$ cat src/rtl/mips_pkg.sv
// mips_pkg: shared encodings and helpers for the pipeline hazard controller
package mips_pkg;
    localparam logic [1:0] FWD_RF  = 2'b00;
    localparam logic [1:0] FWD_WB  = 2'b01;
    localparam logic [1:0] FWD_MEM = 2'b10;

    typedef enum logic {IDLE = 1'b0, BUSY = 1'b1} md_state_t;

    // A live writer in a later stage produces register s; $zero never matches.
    function automatic logic reg_match(input logic [4:0] s, input logic valid,
                                       input logic wr, input logic [4:0] rd);
        return valid & wr & (rd != 5'd0) & (rd == s);
    endfunction
endpackage

$ cat src/rtl/muldiv_tracker.sv
// muldiv_tracker: IDLE/BUSY tracker for the multi-cycle mult/div unit
//   clk, reset       clock, asynchronous active-high reset
//   muldiv_start_ex  mult/div issued in EX this cycle
//   muldiv_busy      mult/div in flight (rises the cycle after start)
module muldiv_tracker
    import mips_pkg::*;
#(
    parameter int MULDIV_LAT = 32,
    parameter int CNT_W      = 6
) (
    input  logic clk,
    input  logic reset,
    input  logic muldiv_start_ex,
    output logic muldiv_busy
);
    md_state_t        state;
    logic [CNT_W-1:0] cnt;

    always_ff @(posedge clk or posedge reset) begin
        if (reset) begin
            state <= IDLE;
            cnt   <= '0;
        end else if (state == IDLE) begin
            if (muldiv_start_ex) begin
                state <= BUSY;
                cnt   <= CNT_W'(MULDIV_LAT - 1);
            end
        end else begin
            cnt   <= cnt - CNT_W'(1);
            state <= (cnt == CNT_W'(1)) ? IDLE : BUSY;
        end
    end

    assign muldiv_busy = (state == BUSY);

    // A new op issued while one is in flight is dropped; the stall logic must prevent it.
    assert property (@(posedge clk) disable iff (reset) !(muldiv_start_ex && state == BUSY));
endmodule

$ cat src/rtl/hazard_ctrl.sv
// hazard_ctrl: stall, squash and forwarding control for the 5-stage pipeline
//   clk, reset                     clock, asynchronous active-high reset
//   rs_id, rt_id, branch_id,       ID instruction sources and class
//   hilo_rd_id, muldiv_id, branch_taken_id
//   rs_ex, rt_ex                   EX instruction sources
//   valid_*, reg_wr_*, rd_*,       per-stage writer information (EX/MEM/WB)
//   mem_to_reg_ex/_mem
//   muldiv_start_ex                mult/div issued in EX
//   stall_if, stall_id, clr_id, clr_ex   pipe register control
//   fwd_a_ex, fwd_b_ex             EX operand source (FWD_RF/FWD_WB/FWD_MEM)
//   fwd_a_id, fwd_b_id             ID compare operand from MEM alu result
//   muldiv_busy                    mult/div in flight
module hazard_ctrl
    import mips_pkg::*;
#(
    parameter int MULDIV_LAT = 32,
    parameter int CNT_W      = 6
) (
    input  logic       clk,
    input  logic       reset,
    input  logic [4:0] rs_id,
    input  logic [4:0] rt_id,
    input  logic       branch_id,
    input  logic       hilo_rd_id,
    input  logic       muldiv_id,
    input  logic       branch_taken_id,
    input  logic [4:0] rs_ex,
    input  logic [4:0] rt_ex,
    input  logic       valid_ex,
    input  logic       valid_mem,
    input  logic       valid_wb,
    input  logic       reg_wr_ex,
    input  logic       reg_wr_mem,
    input  logic       reg_wr_wb,
    input  logic       mem_to_reg_ex,
    input  logic       mem_to_reg_mem,
    input  logic [4:0] rd_ex,
    input  logic [4:0] rd_mem,
    input  logic [4:0] rd_wb,
    input  logic       muldiv_start_ex,
    output logic       stall_if,
    output logic       stall_id,
    output logic       clr_id,
    output logic       clr_ex,
    output logic [1:0] fwd_a_ex,
    output logic [1:0] fwd_b_ex,
    output logic       fwd_a_id,
    output logic       fwd_b_id,
    output logic       muldiv_busy
);
    logic busy;

    muldiv_tracker #(.MULDIV_LAT(MULDIV_LAT), .CNT_W(CNT_W)) u_tracker (
        .clk             (clk),
        .reset           (reset),
        .muldiv_start_ex (muldiv_start_ex),
        .muldiv_busy     (busy)
    );

    logic rs_ex_mem, rt_ex_mem, rs_ex_wb, rt_ex_wb;
    logic rs_id_ex, rt_id_ex, rs_id_mem, rt_id_mem;
    logic id_dep_ex, id_dep_mem;
    logic lw_stall, br_stall, md_stall, stall;
    logic [1:0] fa, fb;

    assign rs_ex_mem = reg_match(rs_ex, valid_mem, reg_wr_mem, rd_mem);
    assign rt_ex_mem = reg_match(rt_ex, valid_mem, reg_wr_mem, rd_mem);
    assign rs_ex_wb  = reg_match(rs_ex, valid_wb, reg_wr_wb, rd_wb);
    assign rt_ex_wb  = reg_match(rt_ex, valid_wb, reg_wr_wb, rd_wb);
    assign rs_id_ex  = reg_match(rs_id, valid_ex, reg_wr_ex, rd_ex);
    assign rt_id_ex  = reg_match(rt_id, valid_ex, reg_wr_ex, rd_ex);
    assign rs_id_mem = reg_match(rs_id, valid_mem, reg_wr_mem, rd_mem);
    assign rt_id_mem = reg_match(rt_id, valid_mem, reg_wr_mem, rd_mem);

    assign id_dep_ex  = rs_id_ex | rt_id_ex;
    assign id_dep_mem = rs_id_mem | rt_id_mem;

    // A load in MEM has no alu result to forward; its data arrives from WB next cycle.
    assign fa = (rs_ex_mem & !mem_to_reg_mem) ? FWD_MEM : rs_ex_wb ? FWD_WB : FWD_RF;
    assign fb = (rt_ex_mem & !mem_to_reg_mem) ? FWD_MEM : rt_ex_wb ? FWD_WB : FWD_RF;

    assign lw_stall = id_dep_ex & mem_to_reg_ex;
    assign br_stall = branch_id & (id_dep_ex | (id_dep_mem & mem_to_reg_mem));
    // busy rises a cycle after start, so the start cycle itself is covered here.
    assign md_stall = (hilo_rd_id | muldiv_id) & (busy | muldiv_start_ex);
    assign stall    = lw_stall | br_stall | md_stall;

    assign stall_if    = !reset & stall;
    assign stall_id    = !reset & stall;
    assign clr_ex      = !reset & stall;
    assign clr_id      = !reset & branch_taken_id & !stall;
    assign fwd_a_ex    = reset ? FWD_RF : fa;
    assign fwd_b_ex    = reset ? FWD_RF : fb;
    assign fwd_a_id    = !reset & rs_id_mem & !mem_to_reg_mem;
    assign fwd_b_id    = !reset & rt_id_mem & !mem_to_reg_mem;
    assign muldiv_busy = !reset & busy;
endmodule

$ cat config.mk
export PLATFORM = asap7
export DESIGN_NAME = hazard_ctrl
export DESIGN_NICKNAME = d
export VERILOG_FILES = /design/src/rtl/mips_pkg.sv /design/src/rtl/muldiv_tracker.sv /design/src/rtl/hazard_ctrl.sv
export SDC_FILE = /design/constraint.sdc
export NUM_CORES = 1
export LEC_CHECK = 0
export ABC_AREA = 1
export BUFFER_PORTS_ARGS = -buffer_cell BUFx2_ASAP7_75t_R
export CAP_MARGIN = 20
export CORE_ASPECT_RATIO = 0.75
export CORE_MARGIN = 1.5
export CORE_UTILIZATION = 50
export CORNER = TC
export CTS_CLUSTER_DIAMETER = 50
export CTS_CLUSTER_SIZE = 8
export DETAILED_ROUTE_END_ITERATION = 7
export PLACE_DENSITY_LB_ADDON = 0.15
export SETUP_SLACK_MARGIN = 20.0
export SYNTH_ARGS = -nofsm -noshare
export SYNTH_HDL_FRONTEND = slang
export SYNTH_SLANG_ARGS = --single-unit
$ cat constraint.sdc
# times in ps, capacitances in fF
create_clock -name clk -period 288 [get_ports clk]
set_input_delay 43.2 -clock clk [delete_from_list [all_inputs] [get_ports clk]]
set_output_delay 43.2 -clock clk [all_outputs]
set_load 0.5 [all_outputs]
$ cat asap7_excerpts/config.mk
# Excerpt of asap7/config.mk
# A value set with ?= is a default, which the design's own settings replace.
export DONT_USE_CELLS          = *x1p*_ASAP7* *xp*_ASAP7*
export DONT_USE_CELLS          += SDF* ICG*
export MIN_ROUTING_LAYER       ?= M2
export MIN_CLK_ROUTING_LAYER   ?= M4
export MAX_ROUTING_LAYER       ?= M7
$ cat asap7_excerpts/tech.lef
# Excerpt of asap7/lef/asap7_tech_1x_201209.lef
LAYER M1
  TYPE ROUTING ;
  DIRECTION VERTICAL ;
  PITCH 0.036 ;
  WIDTH 0.018 ;
END M1
LAYER M2
  TYPE ROUTING ;
  DIRECTION HORIZONTAL ;
  WIDTH 0.018 ;
  PITCH 0.045 0.036 ;
END M2
LAYER M3
  TYPE ROUTING ;
  DIRECTION VERTICAL ;
  PITCH 0.036 ;
  WIDTH 0.018 ;
END M3
LAYER M4
  TYPE ROUTING ;
  DIRECTION HORIZONTAL ;
  PITCH 0.048 ;
  WIDTH 0.024 ;
END M4
LAYER M5
  TYPE ROUTING ;
  DIRECTION VERTICAL ;
  PITCH 0.048 ;
  WIDTH 0.024 ;
END M5
LAYER M6
  TYPE ROUTING ;
  DIRECTION HORIZONTAL ;
  PITCH 0.064 ;
  WIDTH 0.032 ;
END M6
LAYER M7
  TYPE ROUTING ;
  DIRECTION VERTICAL ;
  PITCH 0.064 ;
  WIDTH 0.032 ;
  TYPE ROUTING ;
  DIRECTION VERTICAL ;
END M7
# Excerpt of asap7/lef/asap7sc7p5t_28_R_1x_220121a.lef
SITE asap7sc7p5t
  CLASS CORE ;
  SIZE 0.054 BY 0.270 ;
END asap7sc7p5t
$ cat asap7_excerpts/setRC.tcl
# Excerpt of asap7/setRC.tcl
# Resistance in kohm and capacitance in fF, per um of wire. Final timing uses extracted values instead.
set_layer_rc -layer M2 -resistance 4.62311E-02 -capacitance 1.84542E-01
set_layer_rc -layer M3 -resistance 3.63251E-02 -capacitance 1.53955E-01
set_layer_rc -layer M4 -resistance 2.03083E-02 -capacitance 1.89434E-01
set_layer_rc -layer M5 -resistance 1.93005E-02 -capacitance 1.71593E-01
set_layer_rc -layer M6 -resistance 1.18619E-02 -capacitance 1.76146E-01
set_layer_rc -layer M7 -resistance 1.25311E-02 -capacitance 1.47030E-01
set_wire_rc -signal -resistance 3.23151E-02 -capacitance 1.73323E-01
set_wire_rc -clock -resistance 5.13971E-02 -capacitance 1.44549E-01
$ cat asap7_excerpts/cells.lib
/* Excerpt of the cell library that the flow read, with its values unchanged. Cells: for some kinds
   of gate, the type with the most total area after synthesis (run 1). It also covers part of the
   worst setup path after synthesis (run 1). Some of that path's arcs have their delay table, with
   only the index points near the path's slews and loads. Where several tables fit an arc's edges,
   the slowest sets its delay; tables that set no delay on this path are left out. The other tables
   are samples, cut to their first index points. Units and nominal conditions, the same in each
   file, are given once. Everything else is left out. */
/* asap7/lib/NLDM/asap7sc7p5t_AO_RVT_TT_nldm_211120.lib.gz */
library (asap7sc7p5t_AO_RVT_TT_nldm_211120) {
  delay_model : table_lookup;
  capacitive_load_unit (1,ff);
  leakage_power_unit : "1pW";
  time_unit : "1ps";
  voltage_unit : "1V";
  nom_temperature : 25;
  nom_voltage : 0.7;
  operating_conditions (PVT_0P7V_25C) {
    process : 1;
    temperature : 25;
    voltage : 0.7;
  }
  lu_table_template (delay_template_7x7_x1) {
    variable_1 : input_net_transition;
    variable_2 : total_output_net_capacitance;
  }
  cell (AOI21x1_ASAP7_75t_R) {
    area : 0.11664;
    pin (Y) {
      direction : output;
      function : "(!A1 * !B) + (!A2 * !B)";
      timing () {
        related_pin : "A1";
        timing_sense : negative_unate;
        timing_type : combinational;
        cell_fall (delay_template_7x7_x1) {
          index_1 ("10, 20, 40");
          index_2 ("0.36, 0.72, 1.44");
          values ( \
            "8.50124, 9.59464, 11.6793", \
            "10.8871, 12.3065, 14.8763", \
            "13.9507, 15.9235, 19.3821" \
          );
        }
      }
    }
    pin (A1) {
      direction : input;
      capacitance : 1.11252;
    }
    pin (A2) {
      direction : input;
      capacitance : 0.963289;
    }
    pin (B) {
      direction : input;
      capacitance : 1.13437;
    }
  }
}
/* asap7/lib/NLDM/asap7sc7p5t_INVBUF_RVT_TT_nldm_220122.lib.gz */
library (asap7sc7p5t_INVBUF_RVT_TT_nldm_211120) {
  lu_table_template (delay_template_7x7_x1) {
    variable_1 : input_net_transition;
    variable_2 : total_output_net_capacitance;
  }
  cell (BUFx2_ASAP7_75t_R) {
    area : 0.0729;
    pin (Y) {
      direction : output;
      function : "A";
      timing () {
        related_pin : "A";
        timing_sense : positive_unate;
        timing_type : combinational;
        cell_fall (delay_template_7x7_x1) {
          index_1 ("10, 20, 40");
          index_2 ("1.44, 2.88");
          values ( \
            "20.1543, 23.2247", \
            "23.8343, 26.8191", \
            "30.2713, 33.4216" \
          );
        }
      }
    }
    pin (A) {
      direction : input;
      capacitance : 0.534279;
    }
  }
  cell (BUFx3_ASAP7_75t_R) {
    area : 0.08748;
    pin (Y) {
      direction : output;
      function : "A";
      timing () {
        related_pin : "A";
        timing_sense : positive_unate;
        timing_type : combinational;
        cell_fall (delay_template_7x7_x1) {
          index_1 ("5, 10, 20");
          index_2 ("2.88, 5.76");
          values ( \
            "18.8667, 22.6254", \
            "20.5664, 24.3236", \
            "24.2364, 27.9728" \
          );
        }
      }
    }
    pin (A) {
      direction : input;
      capacitance : 0.62959;
    }
  }
}
/* asap7/lib/NLDM/asap7sc7p5t_OA_RVT_TT_nldm_211120.lib.gz */
library (asap7sc7p5t_OA_RVT_TT_nldm_211120) {
  lu_table_template (delay_template_7x7_x1) {
    variable_1 : input_net_transition;
    variable_2 : total_output_net_capacitance;
  }
  cell (OAI21x1_ASAP7_75t_R) {
    area : 0.11664;
    pin (Y) {
      direction : output;
      function : "(!A1 * !A2) + (!B)";
      timing () {
        related_pin : "A2";
        timing_sense : negative_unate;
        timing_type : combinational;
        cell_rise (delay_template_7x7_x1) {
          index_1 ("10, 20");
          index_2 ("0.72, 1.44");
          values ( \
            "11.6909, 14.5349", \
            "14.1583, 17.2087" \
          );
        }
      }
    }
    pin (A1) {
      direction : input;
      capacitance : 1.1124;
    }
    pin (A2) {
      direction : input;
      capacitance : 0.952497;
    }
    pin (B) {
      direction : input;
      capacitance : 1.25069;
    }
  }
}
/* asap7/lib/NLDM/asap7sc7p5t_SEQ_RVT_TT_nldm_220123.lib */
library (asap7sc7p5t_SEQ_RVT_TT_nldm_220123) {
  power_lut_template (passive_power_template_7x1) {
    variable_1 : input_transition_time;
  }
  cell (DFFASRHQNx1_ASAP7_75t_R) {
    area : 0.37908;
    leakage_power () {
      value : 288.555;
    }
    pin (QN) {
      direction : output;
      function : "IQN";
    }
    pin (CLK) {
      direction : input;
      capacitance : 0.462899;
      internal_power () {
        when : "(!D * !RESETN * !SETN * !QN)";
        rise_power (passive_power_template_7x1) {
          index_1 ("5, 10, 20");
          values ( \
            "0.267014, 0.264108, 0.259228" \
          );
        }
      }
    }
    pin (D) {
      direction : input;
      capacitance : 0.561679;
    }
    pin (RESETN) {
      direction : input;
      capacitance : 0.73979;
    }
    pin (SETN) {
      direction : input;
      capacitance : 1.07945;
    }
    ff (IQN,IQNN) {
      clear : "!SETN";
      clocked_on : "CLK";
      next_state : "!D";
      preset : "!RESETN";
    }
  }
}
/* asap7/lib/NLDM/asap7sc7p5t_SIMPLE_RVT_TT_nldm_211120.lib.gz */
library (asap7sc7p5t_SIMPLE_RVT_TT_nldm_211120) {
  lu_table_template (delay_template_7x7_x1) {
    variable_1 : input_net_transition;
    variable_2 : total_output_net_capacitance;
  }
  power_lut_template (power_template_7x7_x1) {
    variable_1 : input_transition_time;
    variable_2 : total_output_net_capacitance;
  }
  cell (NAND3x1_ASAP7_75t_R) {
    area : 0.16038;
    pin (Y) {
      direction : output;
      function : "(!A) + (!B) + (!C)";
      timing () {
        related_pin : "C";
        timing_sense : negative_unate;
        timing_type : combinational;
        cell_rise (delay_template_7x7_x1) {
          index_1 ("10, 20");
          index_2 ("1.44, 2.88");
          values ( \
            "19.0814, 24.9986", \
            "22.6392, 28.6298" \
          );
        }
      }
    }
    pin (A) {
      direction : input;
      capacitance : 1.29358;
    }
    pin (B) {
      direction : input;
      capacitance : 1.26033;
    }
    pin (C) {
      direction : input;
      capacitance : 1.208;
    }
  }
  cell (NOR2x1_ASAP7_75t_R) {
    area : 0.08748;
    leakage_power () {
      value : 82.0628;
    }
    pin (Y) {
      direction : output;
      function : "(!A * !B)";
      timing () {
        related_pin : "A";
        timing_sense : negative_unate;
        timing_type : combinational;
        cell_fall (delay_template_7x7_x1) {
          index_1 ("10, 20");
          index_2 ("0.72, 1.44");
          values ( \
            "10.4794, 12.9493", \
            "13.661, 16.4268" \
          );
        }
      }
    }
    pin (A) {
      direction : input;
      capacitance : 1.00136;
    }
    pin (B) {
      direction : input;
      capacitance : 1.01718;
    }
  }
  cell (XOR2x2_ASAP7_75t_R) {
    area : 0.16038;
    leakage_power () {
      value : 239.295;
    }
    pin (Y) {
      direction : output;
      function : "(A * !B) + (!A * B)";
      timing () {
        related_pin : "A";
        timing_sense : negative_unate;
        timing_type : combinational;
        when : "B";
        cell_rise (delay_template_7x7_x1) {
          index_1 ("5, 10, 20");
          index_2 ("1.44, 2.88");
          values ( \
            "32.1664, 35.9781", \
            "33.7981, 37.603", \
            "37.0541, 40.8184" \
          );
        }
      }
      internal_power () {
        related_pin : "B";
        when : "!A";
        rise_power (power_template_7x7_x1) {
          index_1 ("5, 10");
          index_2 ("1.44, 2.88");
          values ( \
            "0.198059, 0.204253", \
            "0.195256, 0.201792" \
          );
        }
      }
    }
    pin (A) {
      direction : input;
      capacitance : 0.920837;
    }
    pin (B) {
      direction : input;
      capacitance : 0.972031;
    }
  }
}
# [Use of the excerpt's cells after synthesis (run 1)]
[synth_cells_by_type] lib_cell="XOR2x2" n=20 total_area_um2=3.208
[synth_cells_by_type] lib_cell="DFFASRHQNx1" n=7 total_area_um2=2.654
[synth_cells_by_type] lib_cell="NOR2x1" n=23 total_area_um2=2.012
[synth_cells_by_type] lib_cell="NAND3x1" n=8 total_area_um2=1.283
[synth_cells_by_type] lib_cell="AOI21x1" n=9 total_area_um2=1.050
[synth_cells_by_type] lib_cell="OAI21x1" n=4 total_area_um2=0.467
[synth_cells_by_type] lib_cell="BUFx3" n=2 total_area_um2=0.175
[synth_cells_by_type] lib_cell="BUFx2" n=2 total_area_um2=0.146
[synth_cells_by_type] lib_cell="types not in the excerpt (22)" n=78 total_area_um2=8.063
[synth_cells_by_type] lib_cell="total" n=153 total_area_um2=19.056

# [Worst setup path after synthesis (run 1), arc by arc]
# Ideal clock, no wire load.
[synth_launch] kind="input to output" input_arrival_ps=43.2
[synth_path_arcs] lib_cell="BUFx3" pins="A->Y" edges="fall->fall" in_slew_ps=0.0 fanout=5 load_fF=4.93 cell_delay_ps=19.8
[synth_path_arcs] lib_cell="XOR2x2" pins="A->Y" edges="fall->rise" in_slew_ps=15.7 fanout=2 load_fF=1.93 cell_delay_ps=36.9
[synth_path_arcs] lib_cell="NOR2x1" pins="A->Y" edges="rise->fall" in_slew_ps=14.8 fanout=1 load_fF=1.15 cell_delay_ps=13.6
[synth_path_arcs] lib_cell="NAND3x1" pins="C->Y" edges="fall->rise" in_slew_ps=14.5 fanout=2 load_fF=2.12 cell_delay_ps=23.5
[synth_path_arcs] lib_cell="AOI21x1" pins="A1->Y" edges="rise->fall" in_slew_ps=31.7 fanout=1 load_fF=0.95 cell_delay_ps=15.4
[synth_path_arcs] lib_cell="OAI21x1" pins="A2->Y" edges="fall->rise" in_slew_ps=16.9 fanout=1 load_fF=0.96 cell_delay_ps=14.4
[synth_path_arcs] lib_cell="AOI21x1" pins="A2->Y" edges="rise->fall" in_slew_ps=19.2 fanout=3 load_fF=1.57 cell_delay_ps=13.6
[synth_path_arcs] lib_cell="BUFx2" pins="A->Y" edges="fall->fall" in_slew_ps=19.5 fanout=1 load_fF=0.50 cell_delay_ps=21.7
[synth_capture] t_arrival_ps=202.1 t_required_ps=244.8 path_slack_ps=42.7

==> reports/results.ini, run 1 <==
[yosys]
synth_compound_area_share_pct=14.3
yosys_warnings=1
yosys-top-cells-count=NOR2x1 (23), XOR2x2 (20), XNOR2x2 (16)
yosysMostFrequentCell=NOR2x1
syn_avg_cell_area_um2=0.125
synth_area_leaders=XOR2x2 (17%), DFFASRHQNx1 (14%), XNOR2x2 (13%)
synth_flop_cell=DFFASRHQNx1
synthXorXnorAreaFrac_pct=30.3
async_flop_share_pct=100
synth_cell_types=30
synth-seq-cells=7
yosys.area_share.simple_pct=34.4
syn-cell-area_um2=19.1
synth_comb_area_leader=simple AND/OR/NAND/NOR gates
yosys.area.top_type_share_pct=16.8
netlist_instances=153
ys_seq_area_share_pct=13.9
synth_top_cell_by_area=XOR2x2
synth_fa_ha_area_share_pct=0

[detailed_routing]
vias_per_cell=6.03
m4_length_um=51
drt_first_pass_iters=2
vias=1563
wl_m2_um=179
wl_per_cell_um=1.79
first_iter_violations=10
antenna_left=0
drt-total-wl_um=463
dr_wl_m3_um=190
drc=0

[power]
power_uw=225
p_leak_uw=0.0188
vdd_drop_max_mv=1.93
powerDensity_nw_per_um2=8980

[floorplan]
start_util_pct=52.5
rows=19
die_w_um=10.1
die_h_um=8.35
core_area_um2=36.3
io_pins=61
die_area_um2=84.5

[clock_tree]
clkLatencyLatePin_ps=38
hold_buffers=0
clkTransAtPathRegs_ps=17
h-tree-depth=1
cts_tree=built
ctsRootBufferMaster=BUFx2
clockBufferDepth=2
clock_sinks=7
numCtsBuffers=3

[job]
maxCapViolCount=0

[timing]
period_needed_ps=261
slew_viol_final=0
worst_slack_ps=27.2
relSlewSlack_pct=83.6
fin_crit_sh_pct=90.5
fin_worst_skew_ps=1.73
finalHoldViolCount=0
worst-slew-pin-transition_ps=52.4
rsz0062_at_grt=no
clock.fmax_mhz=3830
finalSetupViolations=0
tns_ps=0

[global_route]
grt_first_pass_wirelength_um=718
grt-ovfl-total=0
grtUsageTotal_pct=6.69
grt_max_degree=11
grt_pass1_vias=1599

[layout]
layout.nets=272
fin_area_um2=25.0
finish.utilization_pct=68.9
diodes=0
area_growth_pct=31.2
nFillCells=213
drive_above_1_share_pct=57.0

[placement]
dpl.hpwl_um=430
port_buffers=60
dpl_worst_slack_ps=21.1
dpl-instance-area_um2=24.4
finalWeightedCongestion=0.510

[min_path]
holdCritPathClass=input port to register

[worst_setup_path]
worst_ep_arrival_time_ps=218
cp-end-kind=output pin
crit_required_ps=245
critical_path_peak_fanout=6
critPathLaunchType=input port
path_class=input port to output pin

[status]
status=finished clean

-- cell families (layout without fill, tap and decap cells) --
group / count (synthesis) / count (layout)
AOI/OAI and AO/OA: 25 / 25
xor gates and xnor gates: 36 / 36
buffers and inverters: 22 / 84
DFF: 7 / 7
other: 1 / 7
and+or+nand+nor: 62 / 62
-- worst paths after layout --
check / startpoint / end / slack [ps] / depth (start not counted)
worst min register to register: u_tracker.muldiv_busy / u_tracker.muldiv_busy / 81 / 3
min in group asynchronous: reset / u_tracker.cnt[4] / 38 / 3
worst max-delay path: rd_mem[3] / clr_ex / 27 / 8
max in group asynchronous: reset / u_tracker.cnt[2] / 229 / 3
worst min-delay path: muldiv_start_ex / u_tracker.muldiv_busy / 33 / 3
worst max register to register: u_tracker.muldiv_busy / u_tracker.cnt[5] / 49 / 6
-- flip-flops by register name, summed over array words and instances (netlist names) --
signal,flops
u_tracker.cnt,6
u_tracker.muldiv_busy,1
-- where the power goes --
part	internal [uW]	leakage [uW]	switching, uW
logic	69.3	0.0172	66.9
clock network	14.0	0.000273	11.9
registers	50.9	0.00126	11.6
-- placed cells by master, fill, tap and decap left out, types with 2 or more instances in the layout --
cell type    netlist  layout
OA211x2            2       2
BUFx2              2      56
TIEHIx1            1       7
XNOR2x2           16      16
INVx1             15      13
INVx2              1       3
NAND3x1            8       8
OA21x2             3       3
OAI21x1            4       4
BUFx3              2      12
AND2x2             8       8
AND5x1             3       3
AND3x1             3       3
NOR2x2             2       2
AO21x1             5       5
DFFASRHQNx1        7       7
NOR3x1             4       4
AOI21x1            9       9
OR2x2              2       2
OR3x1              2       2
NAND2x1            4       4
NOR2x1            23      23
XOR2x2            20      20
-- area by class of cell --
cell class | count | area [um^2] | area share [%]
Multi-Input combinational cell | 123 | 15.1 | 60.2
Timing Repair Buffer | 64 | 4.84 | 19.4
Sequential cell | 7 | 2.65 | 10.6
Tap cell | 38 | 1.11 | 4.43
Inverter | 16 | 0.744 | 2.97
Tie cell | 7 | 0.306 | 1.22
Clock buffer | 4 | 0.292 | 1.17
-- metal layers --
layer  track usage (%)  up-vias  part of all wire [%]
M6                   0        0                     0
M7                   0        -                     0
M1                   -      624                     -
M5                3.38        0                   8.9
M4                3.16       29                    11
M2                14.5      806                    39
M3                11.9      104                    41
-- critical path: stages --
cell	delay, ps
BUFx3	21
XOR2x2	40
NOR3x1	15
NAND3x1	26
AOI21x1	17
OAI21x1	16
AOI21x1	15
BUFx3	22
-- per-stage QoR --
stage               std cells  hold slack (ps)
floorplan                 159             43.6
global placement          253             73.9
detailed placement        253             74.5
CTS                       257             30.9
global route              259             34.6
finish                    259             32.9
-- timing repair --
action                     in CTS  in global routing
resized for setup               1                  9
setup endpoints to repair       1                  5
pin swaps                       0                 12
setup buffers                   0                  2
Power figures use the tool's default switching activity.
==> run 2, diff against run 1 <==
--- a/config.mk
+++ b/config.mk
@@ -8,9 +8,11 @@
 export ABC_AREA = 1
 export BUFFER_PORTS_ARGS = -buffer_cell BUFx2_ASAP7_75t_R
 export CAP_MARGIN = 20
+export CELL_PAD_IN_SITES_DETAIL_PLACEMENT = 1
+export CELL_PAD_IN_SITES_GLOBAL_PLACEMENT = 1
 export CORE_ASPECT_RATIO = 0.75
 export CORE_MARGIN = 1.5
-export CORE_UTILIZATION = 50
+export CORE_UTILIZATION = 37
 export CORNER = TC
 export CTS_CLUSTER_DIAMETER = 50
 export CTS_CLUSTER_SIZE = 8
==> reports/results.ini, run 2 (synthesis gave the netlist of run 1 again) <==
[worst_setup_path]
critPathBufInv=2  ; unchanged
cp-end-kind=output pin
rr_startpoint=u_tracker.muldiv_busy
worst_ep_arrival_time_ps=217  ; about the same
crit_slowest_cell=XOR2x2
max_stage_delay_ps=41  ; about the same
path_class=input port to output pin
path_cells=BUFx3 > XOR2x2 > NOR3x1 > NAND3x1 > AOI21x1 > OAI21x1 > AOI21x1 > BUFx3
cp_top_family=compound AO/OA/AOI/OAI gates
critical_path_peak_fanout=5  ; -1
critPathLaunchType=input port
crit_path_start=rd_mem[1]
crit_required_ps=245  ; about the same

[timing]
finalHoldViolCount=0  ; unchanged
rsz0062_at_grt=no
finalSetupViolations=0  ; unchanged
fin_crit_sh_pct=90.2  ; -0.35 points
slew_viol_final=0  ; unchanged
clock.fmax_mhz=3850  ; +0.39%
tns_ps=0  ; unchanged
relSlewSlack_pct=84.1  ; +0.42 points
worst-slew-pin-transition_ps=51.0  ; -1.33 ps
fin_worst_skew_ps=1.89  ; +0.155 ps
period_needed_ps=260  ; -1.01 ps

[clock_tree]
ctsRootBufferMaster=BUFx2
h-tree-depth=1  ; unchanged
cts_tree=built
clockBufferDepth=2  ; unchanged
hold_buffers=0  ; unchanged
numCtsBuffers=3  ; unchanged
clkTransAtPathRegs_ps=15  ; -2 ps
clkLatencyLatePin_ps=37  ; about the same
clock_sinks=7  ; unchanged

[detailed_routing]
dr_wl_m3_um=220  ; +16%
first_iter_violations=5  ; -5
drc=0  ; unchanged
vias_per_cell=5.71  ; -5.4%
antenna_left=0  ; unchanged
wl_m2_um=195  ; +8.9%
drt-total-wl_um=492  ; +6.3%
drt_first_pass_iters=2  ; unchanged
vias=1518  ; -2.9%
wl_per_cell_um=1.85  ; +3.5%
m4_length_um=47  ; -7.8%

[power]
p_clk_share_pct=10.8  ; -0.7 points
seqPwrFrac_pct=27.6  ; -0.2 points
switching_share_pct=39.6  ; -0.69 points
p_leak_uw=0.0190  ; +1.2%
pwr-share-comb_pct=61.6  ; +1.0 points
p_switching_uw=89.0  ; -1.6%
internal-power_uw=136  ; +1.3%
powerDensity_nw_per_um2=8900  ; -0.99%
vdd_drop_max_mv=1.98  ; +2.8%

[layout]
drive_above_1_share_pct=57.2  ; +0.19 points
layout.nets=273  ; +0.37%
nFillCells=374  ; +76%
diodes=0  ; unchanged
final_common_cell=BUFx2
largest_register_ffs=6  ; unchanged
regMostFlops=u_tracker.cnt
finish.utilization_pct=51.5  ; -17 points
layout_common_cells=BUFx2 (56), NOR2x1 (23), XOR2x2 (20), XNOR2x2 (16), INVx1 (13)
area_growth_pct=32.7
fin_cells=266  ; +2.7%

[floorplan]
die_w_um=11.3  ; +11%
die_area_um2=104  ; +23%
rows=22  ; +3
core_area_um2=49.1  ; +35%
io_pins=61  ; unchanged
start_util_pct=38.8  ; -14 points
die_h_um=9.22  ; +10%

[placement]
placed_cells_incl_taps=259  ; +2.4%
finalWeightedCongestion=0.550  ; +7.7%
dpl.hpwl_um=461  ; +7.2%
port_buffers=60  ; unchanged

[min_path]
holdCritPathClass=input port to register
min_from=muldiv_start_ex

[global_route]
grtUsageTotal_pct=5.74  ; -0.95 points
grt_max_degree=11  ; unchanged
grt-ovfl-total=0  ; unchanged
grt_pass1_vias=1607  ; +0.50%
grt_first_pass_wirelength_um=781  ; +8.8%

[job]
maxCapViolCount=0  ; unchanged

[status]
status=finished clean

-- run 2: power by group through the flow --
stage | clock, uW | sequential [uW] | combinational, uW
final | 24.3 | 62.0 | 139
after floorplan | 0 | 62.0 | 104
after global placement | 0 | 62.0 | 132
after CTS | 24.5 | 61.9 | 135
after global routing | 25.5 | 62.9 | 146
after detailed placement | 0 | 62.2 | 135
-- run 2: path summary, 6_finish.rpt --
path / to / slack (ps) / depth (start not counted)
setup / recovery: stall_if / 28 / 8
hold / removal: u_tracker.muldiv_busy / 35 / 3
setup reg to reg: u_tracker.cnt[5] / 47 / 6
hold reg to reg: u_tracker.cnt[2] / 78 / 2
max in group asynchronous: u_tracker.cnt[1] / 228 / 3
min in group asynchronous: u_tracker.cnt[0] / 39 / 3
-- run 2: what timing repair did --
item | in CTS | in global routing
pin swaps | 0 | 11
resized for setup | 1 | 10
setup buffers | 0 | 3
setup endpoints to repair | 4 | 4
-- run 2: layer usage --
| metal | GRT usage (%) | up-vias | share of wire [%] |
|---|---|---|---|
| M1 | - | 626 | - |
| M2 | 12.3 | 779 | 40 |
| M3 | 10.8 | 79 | 45 |
| M4 | 2.95 | 34 | 9.6 |
| M5 | 2.06 | 0 | 5.7 |
| M6 | 0 | 0 | 0 |
| M7 | 0 | - | 0 |
-- run 2: per-stage QoR --
step	setup slack [ps]	instance area, um^2	total power (uW)	hold WS [ps]
2_1_floorplan	42.7	19.3	166	43.6
3_3_place_gp	24.9	24.6	194	73.9
3_5_place_dp	21.6	24.6	197	75.2
4_1_cts	21.0	24.9	222	33.0
5_1_grt	18.0	25.3	234	36.7
6_report	28.2	25.3	225	35.3
-- run 2: worst min-delay path, cell delays in order --
cell	delay, ps
BUFx2	17
NOR2x1	15
AOI21x1	10
-- run 2: area by class of cell --
type / count / area [um^2] / area share [%]
clock buffers: 4 / 0.292 / 1.15
tie cells: 7 / 0.306 / 1.21
inverters: 16 / 0.744 / 2.94
repair buffers: 65 / 4.96 / 19.6
multi-input cells: 123 / 15.1 / 59.5
well taps: 44 / 1.28 / 5.07
flip-flops and latches: 7 / 2.65 / 10.5
==> run 3, diff against run 2 <==
--- a/config.mk
+++ b/config.mk
@@ -6,7 +6,7 @@
 export NUM_CORES = 1
 export LEC_CHECK = 0
 export ABC_AREA = 1
-export BUFFER_PORTS_ARGS = -buffer_cell BUFx2_ASAP7_75t_R
+export BUFFER_PORTS_ARGS = -buffer_cell BUFx3_ASAP7_75t_R
 export CAP_MARGIN = 20
 export CELL_PAD_IN_SITES_DETAIL_PLACEMENT = 1
 export CELL_PAD_IN_SITES_GLOBAL_PLACEMENT = 1
==> reports/results.ini, run 3 (synthesis gave the netlist of run 1 again) <==
[clock_tree]
clock_sinks=7  ; unchanged
hold_buffers=0  ; unchanged
clkLatencyLatePin_ps=37  ; about the same
ctsRootBufferMaster=BUFx2
cts_tree=built
clkTransAtPathRegs_ps=16  ; about the same
h-tree-depth=1  ; unchanged
numCtsBuffers=3  ; unchanged
clockBufferDepth=2  ; unchanged

[floorplan]
core_area_um2=49.1  ; unchanged
die_w_um=11.3  ; unchanged
start_util_pct=38.8  ; unchanged
die_area_um2=104  ; unchanged
rows=22  ; unchanged
die_h_um=9.22  ; unchanged
io_pins=61  ; unchanged

[layout]
diodes=0  ; unchanged
layout.nets=271  ; -0.73%
fin_area_um2=25.8  ; +2.1%
final_common_cell=BUFx3
drive_above_1_share_pct=56.4  ; -0.84 points
area_growth_pct=35.6
largest_register_ffs=6  ; unchanged
layout_common_cells=BUFx3 (63), NOR2x1 (23), XOR2x2 (20), XNOR2x2 (16), INVx1 (14)
regMostFlops=u_tracker.cnt

[detailed_routing]
drc=0  ; unchanged
wl_per_cell_um=1.82  ; -1.7%
vias_per_cell=5.64  ; -1.2%
drt-total-wl_um=480  ; -2.4%
drt_first_pass_iters=3  ; +1
first_iter_violations=8  ; +3
vias=1489  ; -1.9%
antenna_left=0  ; unchanged

[timing]
worst-slew-pin-transition_ps=50.9  ; -0.0958 ps
relSlewSlack_pct=84.1  ; about the same
finalHoldViolCount=0  ; unchanged
fin_crit_sh_pct=90.0  ; -0.17 points
tns_ps=0  ; unchanged
finalSetupViolations=0  ; unchanged
worst_slack_ps=28.7  ; +0.502 ps
period_needed_ps=259  ; -0.502 ps
clock.fmax_mhz=3860  ; +0.19%
fin_worst_skew_ps=2.00  ; +0.112 ps
rsz0062_at_grt=no
hold_ws_ps=28.4  ; -6.88 ps
slew_viol_final=0  ; unchanged

[placement]
dpl.hpwl_um=454  ; -1.5%
dpl-instance-area_um2=25.4  ; +3.6%
finalWeightedCongestion=0.575  ; +4.5%
port_buffers=60  ; unchanged
dpl_worst_slack_ps=27.7  ; +6.02 ps

[status]
status=finished clean

[global_route]
grtUsageTotal_pct=5.80  ; +0.061 points
grt_pass1_vias=1556  ; -3.2%
grt-ovfl-total=0  ; unchanged
grt_first_pass_wirelength_um=771  ; -1.3%
grt_max_degree=11  ; unchanged

[power]
powerDensity_nw_per_um2=8830  ; -0.71%
power_uw=228  ; +1.4%
p_leak_uw=0.0205  ; +7.9%
vdd_drop_max_mv=1.83  ; -7.6%

[worst_setup_path]
rr_startpoint=u_tracker.muldiv_busy
path_depth=8  ; unchanged
path_cells=BUFx3 > XOR2x2 > NOR2x1 > NAND3x1 > AOI21x1 > OAI21x1 > AOI21x1 > BUFx3
crit_end=clr_ex
critical_path_peak_fanout=5  ; unchanged
crit_slowest_cell=XOR2x2
reg2reg_to=u_tracker.cnt[5]
crit_required_ps=245  ; about the same
critPathBufInv=2  ; unchanged
critPathLaunchType=input port
cp-end-kind=output pin
max_stage_delay_ps=35  ; -5 ps
crit_path_start=rd_mem[1]
worst_ep_arrival_time_ps=216  ; about the same
r2r_cells=6  ; unchanged
cp_top_family=simple AND/OR/NAND/NOR gates
rrSetupSlack_ps=49  ; +2 ps
path_class=input port to output pin

[job]
maxCapViolCount=0  ; unchanged

[min_path]
holdCritPathClass=input port to register

==> run 3: area by class of cell <==
cell class,instances,area [um^2]
clock buffers,4,0.292
multi-input cells,123,15.1
well taps,44,1.28
repair buffers,63,5.51
tie cells,7,0.306
fillers,386,23.2
flip-flops and latches,7,2.65
inverters,16,0.729
==> run 3: metal layers <==
metal  wire length [um]  vias up  share of wire, %  GRT usage, %
M7                    0        -                 0             0
M6                    0        0                 0             0
M5                   36        0               7.5          2.85
M4                   42       36               8.8          2.99
M3                  200       82                42          10.0
M2                  201      749                42          12.7
M1                    -      622                 -             -
==> run 3: worst min-delay path by stage <==
stage,startpoint,cells after the start,end
3_5_place_dp,muldiv_start_ex,3,u_tracker.muldiv_busy
4_1_cts,muldiv_start_ex,3,u_tracker.muldiv_busy
5_1_grt,muldiv_start_ex,3,u_tracker.muldiv_busy
2_1_floorplan,reset,1,u_tracker.cnt[0]
6_report,muldiv_start_ex,3,u_tracker.muldiv_busy
3_3_place_gp,muldiv_start_ex,3,u_tracker.muldiv_busy
==> run 3: tightest hold or removal path, cell delays in order <==
cell and delay [ps]:
BUFx3 15, NOR2x1 12, AOI21x1 9
==> run 3: through the flow <==
stage	utilization, %	std cells
2_1_floorplan	-	159
3_3_place_gp	51.8	259
3_5_place_dp	51.8	259
4_1_cts	52.5	263
5_1_grt	52.6	264
6_report	52.6	264
==> run 3: power breakdown <==
part	internal (uW)	switching, uW
Combinational	75.0	66.5
Clock	14.0	10.9
Sequential	51.0	10.9
==> run 3: what timing repair did <==
item / 4_1_cts / 5_1_grt
resized for setup: 1 / 0
setup buffers: 0 / 1
endpoints found under the hold margin: 0 / 0
setup endpoints to repair: 1 / 4
